File: src/rtl/prog_loader.sv
// prog_loader: holds the CPU in reset, streams a block of words into instruction memory, settles, then releases the CPU.
module prog_loader #(
  parameter int DATA_W = 32,
  parameter int ADDR_W = 5,
  parameter int SETTLE_CYC = 2
) (
  input  logic              clk,
  input  logic              nRST,
  input  logic              start,
  input  logic              abort,
  input  logic [ADDR_W-1:0] base_addr,
  input  logic [ADDR_W:0]   word_cnt,
  input  logic              in_valid,
  input  logic [DATA_W-1:0] in_data,
  output logic              in_ready,
  output logic              InsWrEN,
  output logic [ADDR_W-1:0] InsWrAddr,
  output logic [DATA_W-1:0] InsDataIn,
  output logic              cpu_nclear,
  output logic              cpu_nRST,
  output logic              busy,
  output logic              done,
  output logic              err
);
  localparam int DEPTH = 2 ** ADDR_W;
  typedef enum logic [1:0] {IDLE, LOAD, SETTLE, RUN} state_t;
  state_t state;
  logic [ADDR_W-1:0] ptr;
  logic [ADDR_W:0] remaining;
  logic [7:0] settleCnt;
  assign in_ready = state == LOAD;
  always_ff @(posedge clk or negedge nRST)
    if (!nRST) begin
      state <= IDLE;
      ptr <= '0;
      remaining <= '0;
      settleCnt <= '0;
      InsWrEN <= 1'b0;
      InsWrAddr <= '0;
      InsDataIn <= '0;
      cpu_nclear <= 1'b0;
      cpu_nRST <= 1'b0;
      busy <= 1'b0;
      done <= 1'b0;
      err <= 1'b0;
    end else begin
      InsWrEN <= 1'b0;
      err <= 1'b0;
      if (abort) begin
        state <= IDLE;
        cpu_nclear <= 1'b0;
        cpu_nRST <= 1'b0;
        busy <= 1'b0;
        done <= 1'b0;
      end else
        case (state)
          IDLE:
            if (start) begin
              if (word_cnt > (ADDR_W+1)'(DEPTH))
                err <= 1'b1;
              else if (word_cnt == '0) begin
                state <= SETTLE;
                settleCnt <= 8'(SETTLE_CYC - 1);
                busy <= 1'b1;
              end else begin
                state <= LOAD;
                ptr <= base_addr;
                remaining <= word_cnt;
                busy <= 1'b1;
              end
            end
          LOAD:
            if (in_valid) begin
              InsWrEN <= 1'b1;
              InsWrAddr <= ptr;
              InsDataIn <= in_data;
              ptr <= ptr + 1'b1;
              remaining <= remaining - 1'b1;
              if (remaining == (ADDR_W+1)'(1)) begin
                state <= SETTLE;
                settleCnt <= 8'(SETTLE_CYC - 1);
              end
            end
          SETTLE:
            if (settleCnt == '0) begin
              state <= RUN;
              busy <= 1'b0;
              done <= 1'b1;
              cpu_nclear <= 1'b1;
              cpu_nRST <= 1'b1;
            end else
              settleCnt <= settleCnt - 1'b1;
          default: ;
        endcase
    end
endmodule

File: config.mk
export PLATFORM = asap7
export DESIGN_NAME = prog_loader
export DESIGN_NICKNAME = d
export VERILOG_FILES = /design/src/rtl/prog_loader.sv
export SDC_FILE = /design/constraint.sdc
export NUM_CORES = 1
export LEC_CHECK = 0
export ABC_AREA = 1
export ABC_CLOCK_PERIOD_IN_PS = 240
export BUFFER_PORTS_ARGS = -buffer_cell BUFx2_ASAP7_75t_R
export CAP_MARGIN = 15
export CORE_ASPECT_RATIO = 0.8
export CORE_MARGIN = 3
export CORE_UTILIZATION = 50
export CORNER = TC
export DETAILED_ROUTE_END_ITERATION = 8
export PLACE_DENSITY = 0.82
export SYNTH_ARGS = -nofsm -noshare
export SYNTH_HDL_FRONTEND = slang
export SYNTH_SLANG_ARGS = --single-unit
File: constraint.sdc
# times in ps, capacitances in fF
create_clock -name clk -period 240 [get_ports clk]
set_input_delay 12 -clock clk [delete_from_list [all_inputs] [get_ports clk]]
set_output_delay 12 -clock clk [all_outputs]
set_load 0.5 [all_outputs]
File: asap7_excerpts/config.mk
# From asap7/config.mk (excerpt)
# A value set with ?= is a default, which the design's own settings replace.
export DONT_USE_CELLS          = *x1p*_ASAP7* *xp*_ASAP7*
export DONT_USE_CELLS          += SDF* ICG*
export IO_PLACER_H             ?= M4
export IO_PLACER_V             ?= M5
export PLACE_DENSITY ?= 0.60
export MIN_ROUTING_LAYER       ?= M2
export MIN_CLK_ROUTING_LAYER   ?= M4
export MAX_ROUTING_LAYER       ?= M7
File: asap7_excerpts/tech.lef
# From asap7/lef/asap7_tech_1x_201209.lef (excerpt)
LAYER M1
  TYPE ROUTING ;
  DIRECTION VERTICAL ;
  PITCH 0.036 ;
  WIDTH 0.018 ;
END M1
LAYER M2
  TYPE ROUTING ;
  DIRECTION HORIZONTAL ;
  WIDTH 0.018 ;
  PITCH 0.045 0.036 ;
END M2
LAYER M3
  TYPE ROUTING ;
  DIRECTION VERTICAL ;
  PITCH 0.036 ;
  WIDTH 0.018 ;
END M3
LAYER M4
  TYPE ROUTING ;
  DIRECTION HORIZONTAL ;
  PITCH 0.048 ;
  WIDTH 0.024 ;
END M4
LAYER M5
  TYPE ROUTING ;
  DIRECTION VERTICAL ;
  PITCH 0.048 ;
  WIDTH 0.024 ;
END M5
LAYER M6
  TYPE ROUTING ;
  DIRECTION HORIZONTAL ;
  PITCH 0.064 ;
  WIDTH 0.032 ;
END M6
LAYER M7
  TYPE ROUTING ;
  DIRECTION VERTICAL ;
  PITCH 0.064 ;
  WIDTH 0.032 ;
  TYPE ROUTING ;
  DIRECTION VERTICAL ;
END M7
# From asap7/lef/asap7sc7p5t_28_R_1x_220121a.lef (excerpt)
SITE asap7sc7p5t
  CLASS CORE ;
  SIZE 0.054 BY 0.270 ;
END asap7sc7p5t
File: asap7_excerpts/setRC.tcl
# From asap7/setRC.tcl (excerpt)
# Resistance in kohm and capacitance in fF, per um of wire. Final timing uses extracted values instead.
set_layer_rc -layer M2 -resistance 4.62311E-02 -capacitance 1.84542E-01
set_layer_rc -layer M3 -resistance 3.63251E-02 -capacitance 1.53955E-01
set_layer_rc -layer M4 -resistance 2.03083E-02 -capacitance 1.89434E-01
set_layer_rc -layer M5 -resistance 1.93005E-02 -capacitance 1.71593E-01
set_layer_rc -layer M6 -resistance 1.18619E-02 -capacitance 1.76146E-01
set_layer_rc -layer M7 -resistance 1.25311E-02 -capacitance 1.47030E-01
set_wire_rc -signal -resistance 3.23151E-02 -capacitance 1.73323E-01
set_wire_rc -clock -resistance 5.13971E-02 -capacitance 1.44549E-01
File: asap7_excerpts/cells.lib
/* An excerpt, not the whole library; the values are those that the flow read. It holds, for a
   selection of cell families, the type with the most total area after synthesis of the first run.
   It also covers part of the worst setup path after synthesis of the first run. Some of that path's
   arcs have their delay table, with only the index points near the path's slews and loads. Further
   tables are examples, with their first few index points only. All files have the units and
   conditions of the first. Everything else is left out. */
/* asap7/lib/NLDM/asap7sc7p5t_AO_RVT_TT_nldm_211120.lib.gz */
library (asap7sc7p5t_AO_RVT_TT_nldm_211120) {
  delay_model : table_lookup;
  capacitive_load_unit (1,ff);
  leakage_power_unit : "1pW";
  time_unit : "1ps";
  voltage_unit : "1V";
  input_threshold_pct_fall : 50;
  input_threshold_pct_rise : 50;
  nom_temperature : 25;
  nom_voltage : 0.7;
  output_threshold_pct_fall : 50;
  output_threshold_pct_rise : 50;
  slew_lower_threshold_pct_fall : 10;
  slew_lower_threshold_pct_rise : 10;
  slew_upper_threshold_pct_fall : 90;
  slew_upper_threshold_pct_rise : 90;
  operating_conditions (PVT_0P7V_25C) {
    process : 1;
    temperature : 25;
    voltage : 0.7;
  }
  cell (AO21x1_ASAP7_75t_R) {
    area : 0.08748;
    leakage_power () {
      value : 121.333;
    }
    pin (Y) {
      direction : output;
      function : "(A1 * A2) + (B)";
    }
    pin (A1) {
      direction : input;
      capacitance : 0.556025;
      rise_capacitance : 0.556025;
      fall_capacitance : 0.547479;
    }
    pin (A2) {
      direction : input;
      capacitance : 0.57002;
      rise_capacitance : 0.57002;
      fall_capacitance : 0.56961;
    }
    pin (B) {
      direction : input;
      capacitance : 0.570737;
      rise_capacitance : 0.56451;
      fall_capacitance : 0.570737;
    }
  }
}
/* asap7/lib/NLDM/asap7sc7p5t_INVBUF_RVT_TT_nldm_220122.lib.gz */
library (asap7sc7p5t_INVBUF_RVT_TT_nldm_211120) {
  lu_table_template (delay_template_7x7_x1) {
    variable_1 : input_net_transition;
    variable_2 : total_output_net_capacitance;
  }
  cell (BUFx6f_ASAP7_75t_R) {
    area : 0.1458;
    pin (Y) {
      direction : output;
      function : "A";
      timing () {
        related_pin : "A";
        timing_sense : positive_unate;
        timing_type : combinational;
        cell_fall (delay_template_7x7_x1) {
          index_1 ("10, 20, 40");
          index_2 ("5.76, 11.52");
          values ( \
            "19.9362, 23.7036", \
            "23.4789, 27.2467", \
            "29.6023, 33.501" \
          );
        }
      }
    }
    pin (A) {
      direction : input;
      capacitance : 1.20287;
      rise_capacitance : 1.20169;
      fall_capacitance : 1.20287;
    }
  }
  cell (INVx2_ASAP7_75t_R) {
    area : 0.05832;
    pin (Y) {
      direction : output;
      function : "!A";
      timing () {
        related_pin : "A";
        timing_sense : negative_unate;
        timing_type : combinational;
        cell_rise (delay_template_7x7_x1) {
          index_1 ("10, 20");
          index_2 ("5.76, 11.52");
          values ( \
            "16.9408, 28.3718", \
            "20.7805, 32.1129" \
          );
        }
      }
    }
    pin (A) {
      direction : input;
      capacitance : 1.19281;
      rise_capacitance : 1.19281;
      fall_capacitance : 1.19161;
    }
  }
}
/* asap7/lib/NLDM/asap7sc7p5t_OA_RVT_TT_nldm_211120.lib.gz */
library (asap7sc7p5t_OA_RVT_TT_nldm_211120) {
  lu_table_template (delay_template_7x7_x1) {
    variable_1 : input_net_transition;
    variable_2 : total_output_net_capacitance;
  }
  cell (OAI21x1_ASAP7_75t_R) {
    area : 0.11664;
    leakage_power () {
      value : 140.085;
    }
    pin (Y) {
      direction : output;
      function : "(!A1 * !A2) + (!B)";
      timing () {
        related_pin : "A2";
        timing_sense : negative_unate;
        timing_type : combinational;
        cell_fall (delay_template_7x7_x1) {
          index_1 ("10, 20, 40, 80");
          index_2 ("0.72, 1.44");
          values ( \
            "9.15038, 11.2579", \
            "11.1191, 13.4981", \
            "14.0621, 16.9359", \
            "17.9028, 21.7487" \
          );
        }
      }
    }
    pin (A1) {
      direction : input;
      capacitance : 1.1124;
      rise_capacitance : 1.1124;
      fall_capacitance : 1.09705;
    }
    pin (A2) {
      direction : input;
      capacitance : 0.952497;
      rise_capacitance : 0.952497;
      fall_capacitance : 0.952422;
    }
    pin (B) {
      direction : input;
      capacitance : 1.25069;
      rise_capacitance : 1.24855;
      fall_capacitance : 1.25069;
    }
  }
}
/* asap7/lib/NLDM/asap7sc7p5t_SEQ_RVT_TT_nldm_220123.lib */
library (asap7sc7p5t_SEQ_RVT_TT_nldm_220123) {
  lu_table_template (delay_template_7x7) {
    variable_1 : input_net_transition;
    variable_2 : total_output_net_capacitance;
  }
  power_lut_template (passive_power_template_7x1) {
    variable_1 : input_transition_time;
  }
  cell (DFFASRHQNx1_ASAP7_75t_R) {
    area : 0.37908;
    leakage_power () {
      value : 288.555;
    }
    pin (QN) {
      direction : output;
      function : "IQN";
      timing () {
        related_pin : "CLK";
        timing_sense : non_unate;
        timing_type : rising_edge;
        cell_fall (delay_template_7x7) {
          index_1 ("5, 10");
          index_2 ("1.44, 2.88");
          values ( \
            "58.133, 67.2161", \
            "59.8579, 68.9454" \
          );
        }
      }
    }
    pin (CLK) {
      direction : input;
      capacitance : 0.462899;
      rise_capacitance : 0.462899;
      fall_capacitance : 0.461096;
      internal_power () {
        when : "(!D * !RESETN * !SETN * !QN)";
        rise_power (passive_power_template_7x1) {
          index_1 ("5, 10, 20");
          values ( \
            "0.267014, 0.264108, 0.259228" \
          );
        }
      }
    }
    pin (D) {
      direction : input;
      capacitance : 0.561679;
      rise_capacitance : 0.561679;
      fall_capacitance : 0.558755;
    }
    pin (RESETN) {
      direction : input;
      capacitance : 0.73979;
      rise_capacitance : 0.73979;
      fall_capacitance : 0.737324;
    }
    pin (SETN) {
      direction : input;
      capacitance : 1.07945;
      rise_capacitance : 1.07724;
      fall_capacitance : 1.07945;
    }
    ff (IQN,IQNN) {
      clear : "!SETN";
      clocked_on : "CLK";
      next_state : "!D";
      preset : "!RESETN";
    }
  }
}
/* asap7/lib/NLDM/asap7sc7p5t_SIMPLE_RVT_TT_nldm_211120.lib.gz */
library (asap7sc7p5t_SIMPLE_RVT_TT_nldm_211120) {
  lu_table_template (delay_template_7x7_x1) {
    variable_1 : input_net_transition;
    variable_2 : total_output_net_capacitance;
  }
  cell (NAND2x1_ASAP7_75t_R) {
    area : 0.08748;
    leakage_power () {
      value : 91.2355;
    }
    pin (Y) {
      direction : output;
      function : "(!A) + (!B)";
    }
    pin (A) {
      direction : input;
      capacitance : 0.990183;
      rise_capacitance : 0.990183;
      fall_capacitance : 0.953971;
    }
    pin (B) {
      direction : input;
      capacitance : 0.990331;
      rise_capacitance : 0.988843;
      fall_capacitance : 0.990331;
    }
  }
  cell (NAND3x1_ASAP7_75t_R) {
    area : 0.16038;
    pin (Y) {
      direction : output;
      function : "(!A) + (!B) + (!C)";
      timing () {
        related_pin : "B";
        timing_sense : negative_unate;
        timing_type : combinational;
        cell_rise (delay_template_7x7_x1) {
          index_1 ("10, 20, 40");
          index_2 ("0.72, 1.44, 2.88");
          values ( \
            "13.9522, 16.9927, 22.8846", \
            "17.5412, 20.597, 26.4551", \
            "23.6048, 27.4735, 33.9196" \
          );
        }
      }
    }
    pin (A) {
      direction : input;
      capacitance : 1.29358;
      rise_capacitance : 1.29249;
      fall_capacitance : 1.29358;
    }
    pin (B) {
      direction : input;
      capacitance : 1.26033;
      rise_capacitance : 1.26033;
      fall_capacitance : 1.20717;
    }
    pin (C) {
      direction : input;
      capacitance : 1.208;
      rise_capacitance : 1.208;
      fall_capacitance : 1.14982;
    }
  }
  cell (NOR2x1_ASAP7_75t_R) {
    area : 0.08748;
    leakage_power () {
      value : 82.0628;
    }
    pin (Y) {
      direction : output;
      function : "(!A * !B)";
    }
    pin (A) {
      direction : input;
      capacitance : 1.00136;
      rise_capacitance : 0.963743;
      fall_capacitance : 1.00136;
    }
    pin (B) {
      direction : input;
      capacitance : 1.01718;
      rise_capacitance : 1.01718;
      fall_capacitance : 1.01471;
    }
  }
}
# Yosys cells after proc, flatten, opt, wreduce, memory -nomap -nowiden

Cells that the tools add are included.

Flip-flop bits (word level): 62
Input bits: 48
Output and inout bits: 44
Logic and storage cells: 85

Add/subtract/negate cells: 3
$lt $le $gt $ge: 1
Equality and inequality tests: 15
Mux-type cells: 40
Bitwise operators: 1
Reductions and logical operators: 15

Operators with widths:

| kind                                                                | count |
|---|---|
| 8-bit two-way mux                                                   | 6 |
| 6-bit two-way mux                                                   | 4 |
| 8-bit case mux with 3 select lines                                  | 1 |
| 5-bit two-way mux                                                   | 4 |
| 1-bit two-way mux                                                   | 14 |
| 2-bit two-way mux                                                   | 7 |
| 2-bit inequality test (second input constant)                       | 6 |
| 3-bit inequality test (second input constant)                       | 4 |
| 6-bit case mux with 2 select lines                                  | 1 |
| 6-bit AND reduction                                                 | 2 |
| 5-bit case mux with 2 select lines                                  | 1 |
| 8-bit logical NOT                                                   | 1 |
| 8-bit AND reduction                                                 | 1 |
| 8-bit by 1-bit subtractor with 8-bit output (second input constant) | 1 |
| 6-bit by 1-bit == test with 1-bit output (second input constant)    | 1 |
| 6-bit > comparator (second input constant)                          | 1 |
| 6-bit logical NOT                                                   | 1 |
| 2-bit case mux with 3 select lines                                  | 1 |
| 2-bit nonzero test                                                  | 3 |
| 3-bit nonzero test                                                  | 2 |
| 6-bit by 1-bit subtractor with 6-bit output (second input constant) | 1 |
| 5-bit by 1-bit adder with 5-bit output (second input constant)      | 1 |
| 4-bit AND reduction                                                 | 1 |
| 4-bit nonzero test                                                  | 1 |
| 9 further kinds                                                     | 9 |

# Depth between registers and ports, before layout

Gate-level depths: netlist of the first run.

Depth after elaboration: 6
Depth in mapped cells: 10
Depth with buffers taken out: 9

# Worst setup path after synthesis of the first run

Ideal clock, no wire load.

Kind: reg2reg
Start point: register settleCnt[0]
End point: register settleCnt[5]
Setup time: 24.1 ps
Data arrival time: 241.3 ps
Data required time: 215.9 ps
Path slack: -25.4 ps
Cell stages (with the launch flop): 9
Buffers on the path: 1
Clock period less this slack: 265.4 ps
Cell sequence: DFFASRHQNx1 NAND2x1 NOR2x1 NAND3x1 OAI21x1 BUFx6f INVx2 NAND2x1 OAI21x1

Word-level cells in the longest chain between the ends: 3
Elaborated cells on any way between the ends: 6
Those cells by class: add/sub: 1; eq/ne: 1; mux: 2; reduce/logical: 2

Ends and longest elaborated chain:

| what                                                                                    | line   | RTL |
|---|---|---|
| from (decl)                                                                             | 30     | `logic [7:0] settleCnt;` |
| from (signal assigned)                                                                  | 63     | `settleCnt <= 8'(SETTLE_CYC - 1);` |
| from (signal assigned)                                                                  | 81     | `settleCnt <= 8'(SETTLE_CYC - 1);` |
| from (signal assigned)                                                                  | 92     | `settleCnt <= settleCnt - 1'b1;` |
| 8-bit by 1-bit subtractor with 8-bit output / 8-bit logical NOT (equally long branches) | 92, 85 |  |
| 8-bit two-way mux / 2-bit inequality test (equally long branches)                       | --     |  |
| 8-bit case mux with 3 select lines / 8-bit AND reduction (equally long branches)        | --     |  |

Several ways; a longest one is shown, not always the timed one. The select of a mux whose other input is x is not followed.
A chain may end at the register's enable or synchronous reset.

# Worst setup path in the final report of the first run

Start point: register state[1]
End point: register InsDataIn[16]

Word-level cells in the longest chain between the ends: 2

Ends and longest elaborated chain:

| what                                     | line | RTL |
|---|---|---|
| from (decl)                              | 27   | `state_t state;` |
| from (signal assigned)                   | 34   | `state <= IDLE;` |
| from (signal assigned)                   | 50   | `state <= IDLE;` |
| from (signal assigned)                   | 62   | `state <= SETTLE;` |
| 2-bit by 1-bit == test with 1-bit output | 56   | `case (state)` |
| 3-bit AND reduction (no line)            | --   |  |
| to (signal assigned)                     | 76   | `InsDataIn <= in_data;` |
| to (decl)                                | 18   | `output logic [DATA_W-1:0] InsDataIn,` |

No other way between the ends.

# Cells and area after synthesis of the first run, for the excerpt's cell types

Instances and area:

| library cell                  | count | total area (um^2) |
|---|---|---|
| DFFASRHQNx1                   | 62    | 23.503 |
| NOR2x1                        | 56    | 4.899 |
| AO21x1                        | 41    | 3.587 |
| NAND2x1                       | 38    | 3.324 |
| OAI21x1                       | 27    | 3.149 |
| BUFx6f                        | 6     | 0.875 |
| NAND3x1                       | 3     | 0.481 |
| INVx2                         | 3     | 0.175 |
| types not in the excerpt (18) | 134   | 11.052 |
| total                         | 370   | 51.045 |

# Slew, load and delay along the worst setup path after synthesis of the first run

Ideal clock, no wire load.

Kind: reg2reg
Clock arrival at the launching flip-flop: 0.0 ps

Arcs:

| library cell | pins      | transitions  | input transition (ps) | fanout | load (fF) | arc delay (ps) | output arrival (ps) |
|---|---|---|---|---|---|---|---|
| DFFASRHQNx1  | CLK to QN | rise to fall | 0.0                   | 2      | 1.57      | 57.3           | 57.3 |
| NAND2x1      | A to Y    | fall to rise | 28.7                  | 5      | 4.19      | 33.1           | 90.4 |
| NOR2x1       | B to Y    | rise to fall | 45.8                  | 4      | 3.74      | 30.7           | 121.0 |
| NAND3x1      | B to Y    | fall to rise | 35.7                  | 2      | 1.97      | 28.3           | 149.4 |
| OAI21x1      | A2 to Y   | rise to fall | 34.9                  | 1      | 1.20      | 15.1           | 164.5 |
| BUFx6f       | A to Y    | fall to fall | 16.9                  | 9      | 10.78     | 25.7           | 190.2 |
| INVx2        | A to Y    | fall to rise | 17.0                  | 6      | 6.48      | 21.0           | 211.2 |
| NAND2x1      | A to Y    | rise to fall | 31.0                  | 2      | 1.90      | 16.5           | 227.7 |
| OAI21x1      | A2 to Y   | fall to rise | 20.6                  | 1      | 0.56      | 13.6           | 241.3 |

Data arrival time: 241.3 ps
Data required time: 215.9 ps
Path slack: -25.4 ps

==> results of run 1 <==
## worst max path at each step
stage	slack (ps)	end	depth (start not counted)	from
2_1_floorplan	-15	remaining[4]	10	state[1]
3_3_place_gp	-13	settleCnt[7]	10	state[1]
3_5_place_dp	-17	settleCnt[7]	10	state[1]
4_1_cts	-16	InsDataIn[16]	9	state[1]
5_1_grt	-29	InsDataIn[10]	8	state[1]
6_report	-23	InsDataIn[16]	8	state[1]
## Yosys cell counts, drive strengths merged (5+ instances only)
library cell	number
XOR2	8
AOI21	15
BUF	17
NAND2	38
AND2	5
INV	67
OAI21	27
NOR3	7
AO21	41
OA21	12
DFFASRHQN	62
NOR2	59
## layer usage
layer	global-route usage [%]	share of wire [%]
M2	13.4	33
M3	13.4	50
M4	2.81	12
M5	2.51	5.3
M6	0	0
M7	0	0
## power breakdown
part,total (W),internal [W],switching (W)
registers,0.000559,0.000456,0.000103
clock network,0.000247,0.000114,0.000133
logic,0.000736,0.000382,0.000354
total,0.00154,0.000952,0.000590
## cells by family (layout without fill, tap and decap cells)
family	Yosys count	in the layout	synth area share, %
buffers and inverters	84	328	9.43
and+or+nand+nor	119	119	22.6
AOI/OAI and AO/OA	95	95	19.0
other	1	62	0.0857
xor gates and xnor gates	9	9	2.83
DFF	62	62	46.0
## stage by stage
step | power [W] | TNS [ps] | worst slack [ps]
finish | 0.00154 | -876 | -22.5
global route | 0.00160 | -1306 | -28.5
CTS | 0.00152 | -725 | -15.9
detailed placement | 0.00123 | -586 | -17.3
global placement | 0.00122 | -359 | -12.6
floorplan | 0.00101 | -191 | -15.3
## layout make-up
cell class,instances,share of cell area [%]
multi-input combinational,223,30.6
inverter,67,4.15
clock inverter,5,0.628
tap,64,2.44
timing repair buffer,245,26.2
clock buffer,11,1.73
sequential,62,30.7
tie,62,3.54
## critical path, stage by stage, from the launching register on
cell	delay, ps
DFFASRHQNx1	62
BUFx6f	24
INVx5	8
NOR2x2	11
BUFx3	23
AND3x2	35
BUFx6f	23
BUFx4	30
AO21x1	25
## layout by cell type (no fill, tap or decap), types with 3 or more instances in the layout
cell type    instances
BUFx2              194
DFFASRHQNx1         62
TIEHIx1             62
INVx1               61
NOR2x1              54
AO21x1              41
BUFx3               28
NAND2x1             27
OAI21x1             27
BUFx6f              19
AOI21x1             15
OA21x2              12
NAND2x2             11
BUFx4               10
XOR2x2               8
NOR3x1               7
NOR2x2               5
AND2x2               5
INVx4                4
INVx5                3
NAND3x1              3
INVx3                3
## flip-flops by register name, summed over array words and instances (netlist names)
signal / count
busy: 1
InsWrAddr: 5
state: 2
settleCnt: 8
remaining: 6
InsDataIn: 32
done: 1
ptr: 5
err: 1
InsWrEN: 1
## timing repair
| item | CTS | global route |
|---|---|---|
| hold buffers | 90 | 13 |
| pin swaps | 12 | 7 |
| setup buffers | 1 | 1 |
| endpoints found under the setup margin | 58 | 59 |
| gates cloned | 1 | 2 |
| gates resized for setup | 21 | 7 |
| hold endpoints to repair | 77 | 13 |
==> impl_metrics.csv, run 1 <==
group,metric,value,unit
timing,finalMaxSlewViolations,0,
clocking,h-tree-depth,3,
clocking,cts-root-buf,"BUFx4",
drt,postRouteAntennaNets,0,
yosys,synthFlopType,"DFFASRHQNx1",
worst_hold_path,hp-start,"in_data[23]",
yosys,synthTopCellsByArea,"DFFASRHQNx1 (46%), NOR2x1 (9.6%), AO21x1 (7.0%)",
timing,whs,1.42,ps
worst_setup_path,crit_path_max_fanout,7,
drt,vias,4436,
global_routing,first_global_vias,4254,
yosys,synth_cell_types,26,
cells_and_area,final_cells,739,
run_status,failed_checks,"negative setup slack",
timing,hold_viol_final,0,
cells_and_area,antenna_cells,0,
drt,routedWlPerCell,2.07,um
yosys,synth.ff_latch_count,62,
yosys,yosysTopAreaCell,"DFFASRHQNx1",
clocking,cts_buffers,9,
cells_and_area,fillCellCount,427,
timing,finClkSkew,3.84,ps
timing,fmax,3810,MHz
die,die_h,15.0,um
worst_hold_path,hold_depth,4,
die,dieArea,260,um^2
cells_and_area,fin_nets,718,
worst_hold_path,hold_path_class,"input port to flop",
die,dieWidth,17.3,um
drt,wl_m3,764,um
timing,setup_ws,-22.5,ps
worst_setup_path,r2r_end,"InsDataIn[16]",
cells_and_area,syn2layout_area_growth,50.1,%
run,max_cap_violations,0,
clocking,cts_tree,"done",
cells_and_area,regArea,23.5,um^2
drt,drtIter0Drc,144,
timing,rsz0062_at_grt,"yes",
die,coreArea,97.0,um^2
worst_setup_path,worst_setup_path_end_kind,"flop",
die,initial_utilization,52.6,%
timing,fin_crit_sh,109,%
die,io_pins,92,
clocking,cts_sinks,62,
placement,placed_area,65.6,um^2
die,num_rows,32,
yosys,syn_avg_cell_area,0.138,um^2
power_and_ir_drop,ir_drop,0.0105,V
yosys,synth_cells,370,
drt,m4WireLength,185,um
global_routing,grtUsageTotal,6.60,%
worst_hold_path,worstHoldEndpoint,"InsDataIn[23]",
worst_setup_path,critPathArrivalTime,309,ps
worst_setup_path,r2r_slack,-23,ps
drt,drcViolationCount,0,
power_and_ir_drop,pwr_density_cell,20100,nW/um^2
yosys,synthArstFlopShare,100,%
yosys,synth_warnings,1,
clocking,cts.clk_slew.worst_paths,27,ps
yosys,synth_top_area_share,46.0,%
timing,setup_viol,58,
global_routing,grt-ovfl-total,0,
yosys,yosysSeqAreaShare,46.0,%
cells_and_area,final_cell_area,76.6,um^2
cells_and_area,drive_above_1_share,46.2,%
worst_setup_path,rr_worst_depth,8,
worst_setup_path,crit_type,"flop to flop",
placement,dpl.hpwl,1000,um
yosys,synth_area,51.0,um^2
timing,tightest_slew,132,ps
worst_setup_path,start_kind,"flop",
placement,dp.cells,615,
power_and_ir_drop,cellLeakagePower,58.2,nW
global_routing,grt_max_degree,29,
drt,viasPerCell,6.00,
clocking,worstSkewPairLatency,63,ps
timing,post-route-min-period,263,ps
placement,gp_congestion,0.545,
drt,m2_length,499,um
placement,io_buffers,91,
timing,relSlewSlack,58.8,%
clocking,clockBufferDepth,2,
cells_and_area,multi_input_area,23.5,um^2
drt,drtPass1Iterations,4,
drt,drt_wl_total,1530,um
global_routing,grt_pass1_wl,2190,um
cells_and_area,final_core_util,79.0,%
worst_setup_path,worstPathRequired,287,ps
run_status,outcome,"finished with violations",
worst_setup_path,r2r-start,"state[1]",
(Power assumes the default switching activity.)
==> inputs of run 2 (changes only) <==
==> constraint.sdc (replaced) <==
# times in ps, capacitances in fF
create_clock -name clk -period 240 [get_ports clk]
set_input_delay 24 -clock clk [delete_from_list [all_inputs] [get_ports clk]]
set_output_delay 24 -clock clk [all_outputs]
set_load 0.5 [all_outputs]
==> run 2 against run 1 <==
The run still ends with negative setup slack unresolved; power grew 0.64%; non-clock buffer count shrank 15; largest cell class is now multi-input gates; critical path type unchanged; final area grew 0.89%; core utilization grew 0.71 points; via count shrank 1.2%; sequential power grew 3%; maximum frequency is essentially flat.
==> impl_metrics.csv, run 2 (synthesis results as in run 1) <==
group,metric,value,unit
die,dieWidth,17.3,um
cells_and_area,regMostFlops,"InsDataIn",
cells_and_area,largest_register_ff_count,32,
global_routing,first_global_vias,4172,
timing,setup_viol,59,
drt,drtPass1Iterations,2,
timing,relSlewSlack,69.3,%
run_status,outcome,"finished with violations",
drt,routedWlPerCell,2.12,um
global_routing,grtUsageTotal,6.53,%
timing,tightest_slew,98.2,ps
worst_setup_path,crit_chain,"BUFx6f -> INVx5 -> NOR2x2 -> BUFx6f -> AND3x4 -> BUFx12f -> BUFx12f -> NOR2x2 -> AO21x1",
drt,drcViolationCount,0,
worst_setup_path,cp_slowest_cell,"DFFASRHQNx1",
placement,io_buffers,91,
worst_setup_path,rr_worst_depth,9,
drt,postRouteAntennaNets,0,
worst_hold_path,hold_depth,4,
timing,whs,2.49,ps
die,die_h,15.0,um
power_and_ir_drop,cellLeakagePower,60.3,nW
worst_hold_path,hp-start,"word_cnt[3]",
cells_and_area,antenna_cells,0,
cells_and_area,top_regs,"InsDataIn (32), settleCnt (8), remaining (6)",
worst_setup_path,r2r_slack,-23,ps
power_and_ir_drop,ir_drop,0.0110,V
clocking,worstSkewPairLatency,63,ps
clocking,cts_tree,"done",
worst_hold_path,hold_path_class,"input port to flop",
drt,drt_wl_total,1540,um
timing,setup_ws,-22.8,ps
global_routing,grt_pass1_wl,2190,um
die,dieArea,260,um^2
cells_and_area,syn2layout_area_growth,51.5,%
clocking,cts-root-buf,"BUFx4",
worst_setup_path,r2r_end,"InsDataIn[16]",
power_and_ir_drop,pwr_density_cell,20100,nW/um^2
timing,fin_tns_setup,-993,ps
clocking,cts.clk_slew.worst_paths,25,ps
die,num_rows,32,
clocking,clockBufferDepth,2,
cells_and_area,fin_nets,703,
worst_hold_path,worstHoldEndpoint,"remaining[3]",
cells_and_area,final_cell_mix,"BUFx2 (171), DFFASRHQNx1 (62), TIEHIx1 (62)",
placement,place_ws,-16.9,ps
cells_and_area,final_common_cell,"BUFx2",
global_routing,grt-ovfl-total,0,
drt,highest_layer,"M5",
clocking,cts_sinks,62,
worst_setup_path,crit_path_max_fanout,8,
drt,viasPerCell,6.05,
timing,fmax,3810,MHz
die,coreArea,97.0,um^2
timing,post-route-min-period,263,ps
timing,fin_crit_sh,109,%
drt,drtIter0Drc,111,
worst_setup_path,critPathArrivalTime,310,ps
drt,vias,4383,
clocking,cts_buffers,9,
timing,rsz0062_at_grt,"yes",
worst_setup_path,worstPathRequired,287,ps
die,initial_utilization,52.6,%
placement,gp_congestion,0.569,
timing,hold_viol_final,0,
worst_setup_path,crit_type,"flop to flop",
placement,dp.cells,614,
die,io_pins,92,
global_routing,grt_max_degree,27,
cells_and_area,drive_above_1_share,47.3,%
drt,m2_length,515,um
drt,wl_m3,762,um
run_status,failed_checks,"negative setup slack",
worst_setup_path,worst_setup_path_end_kind,"flop",
timing,finalMaxSlewViolations,0,
worst_setup_path,max_stage_delay,64,ps
run,max_cap_violations,0,
clocking,h-tree-depth,3,
worst_setup_path,start_kind,"flop",
worst_setup_path,r2r-start,"state[1]",
timing,finClkSkew,4.63,ps
placement,dpl.hpwl,982,um
drt,m4WireLength,190,um
cells_and_area,final_cells,724,
[run 2: cell count changes in the layout (fill, tap and decap cells not counted), moves of 2 or more]
cell     change
NAND2x1      +7
INVx3        +2
BUFx2       -23
BUFx10       -2
BUFx12f      +4
NOR2x2      +21
NOR2x1      -21
NAND2x2      -7
INVx6        +2
INVx4        -3
BUFx3        +6
[run 2: per-layer routing]
metal  vias up  track usage (%)
M5           0             1.65
M4          58             3.35
M6           0                0
M2        2368             13.7
M7           -                0
M3         311             13.0
M1        1646                -
[run 2: how the worst max path moves through the flow]
| stage | to | start | depth (start not counted) |
|---|---|---|---|
| 2_1_floorplan | remaining[4] | state[1] | 10 |
| 3_3_place_gp | settleCnt[7] | state[0] | 8 |
| 3_5_place_dp | settleCnt[7] | state[1] | 7 |
| 4_1_cts | settleCnt[0] | state[1] | 7 |
| 5_1_grt | InsDataIn[16] | state[1] | 9 |
| 6_report | InsDataIn[16] | state[1] | 9 |
[run 2: per-stage QoR]
stage	instance area, um^2	power (W)	utilization (%)
6_report	77.3	0.00155	79.7
5_1_grt	77.3	0.00161	79.7
4_1_cts	75.1	0.00149	77.4
3_5_place_dp	65.5	0.00124	67.5
3_3_place_gp	65.5	0.00122	67.5
2_1_floorplan	54.1	0.00101	-
[run 2: layout make-up]
class | count | area [um^2]
Inverter | 67 | 3.15
Timing Repair Buffer | 230 | 19.8
Tap cell | 64 | 1.87
Fill cell | 384 | 19.7
Clock inverter | 7 | 0.904
Multi-Input combinational cell | 223 | 24.5
Clock buffer | 9 | 0.919
Sequential cell | 62 | 23.5
Tie cell | 62 | 2.71
[run 2: critical path: cells and delay by family (launching register included)]
family                 cells  cell delay (ps)
AND/OR/NAND/NOR            3               49
buffers and inverters      5              104
AO/OA/AOI/OAI              1               20
flip-flops                 1               64
[run 2: power breakdown]
| part | internal [W] | leakage, nW | switching, W | total (W) |
|---|---|---|---|---|
| combinational | 0.000404 | 47.8 | 0.000350 | 0.000754 |
| sequential | 0.000457 | 10.5 | 0.000120 | 0.000576 |
| clock | 0.0000847 | 1.93 | 0.000137 | 0.000222 |
[run 2: what timing repair did]
item                                    in CTS  in global routing
pin swaps                                    6                  8
endpoints found under the setup margin      57                 60
resized for setup                           21                 30
hold buffers                                79                  2
setup buffers                                6                  1
gates cloned                                 2                  4
endpoints found under the hold margin       64                  3
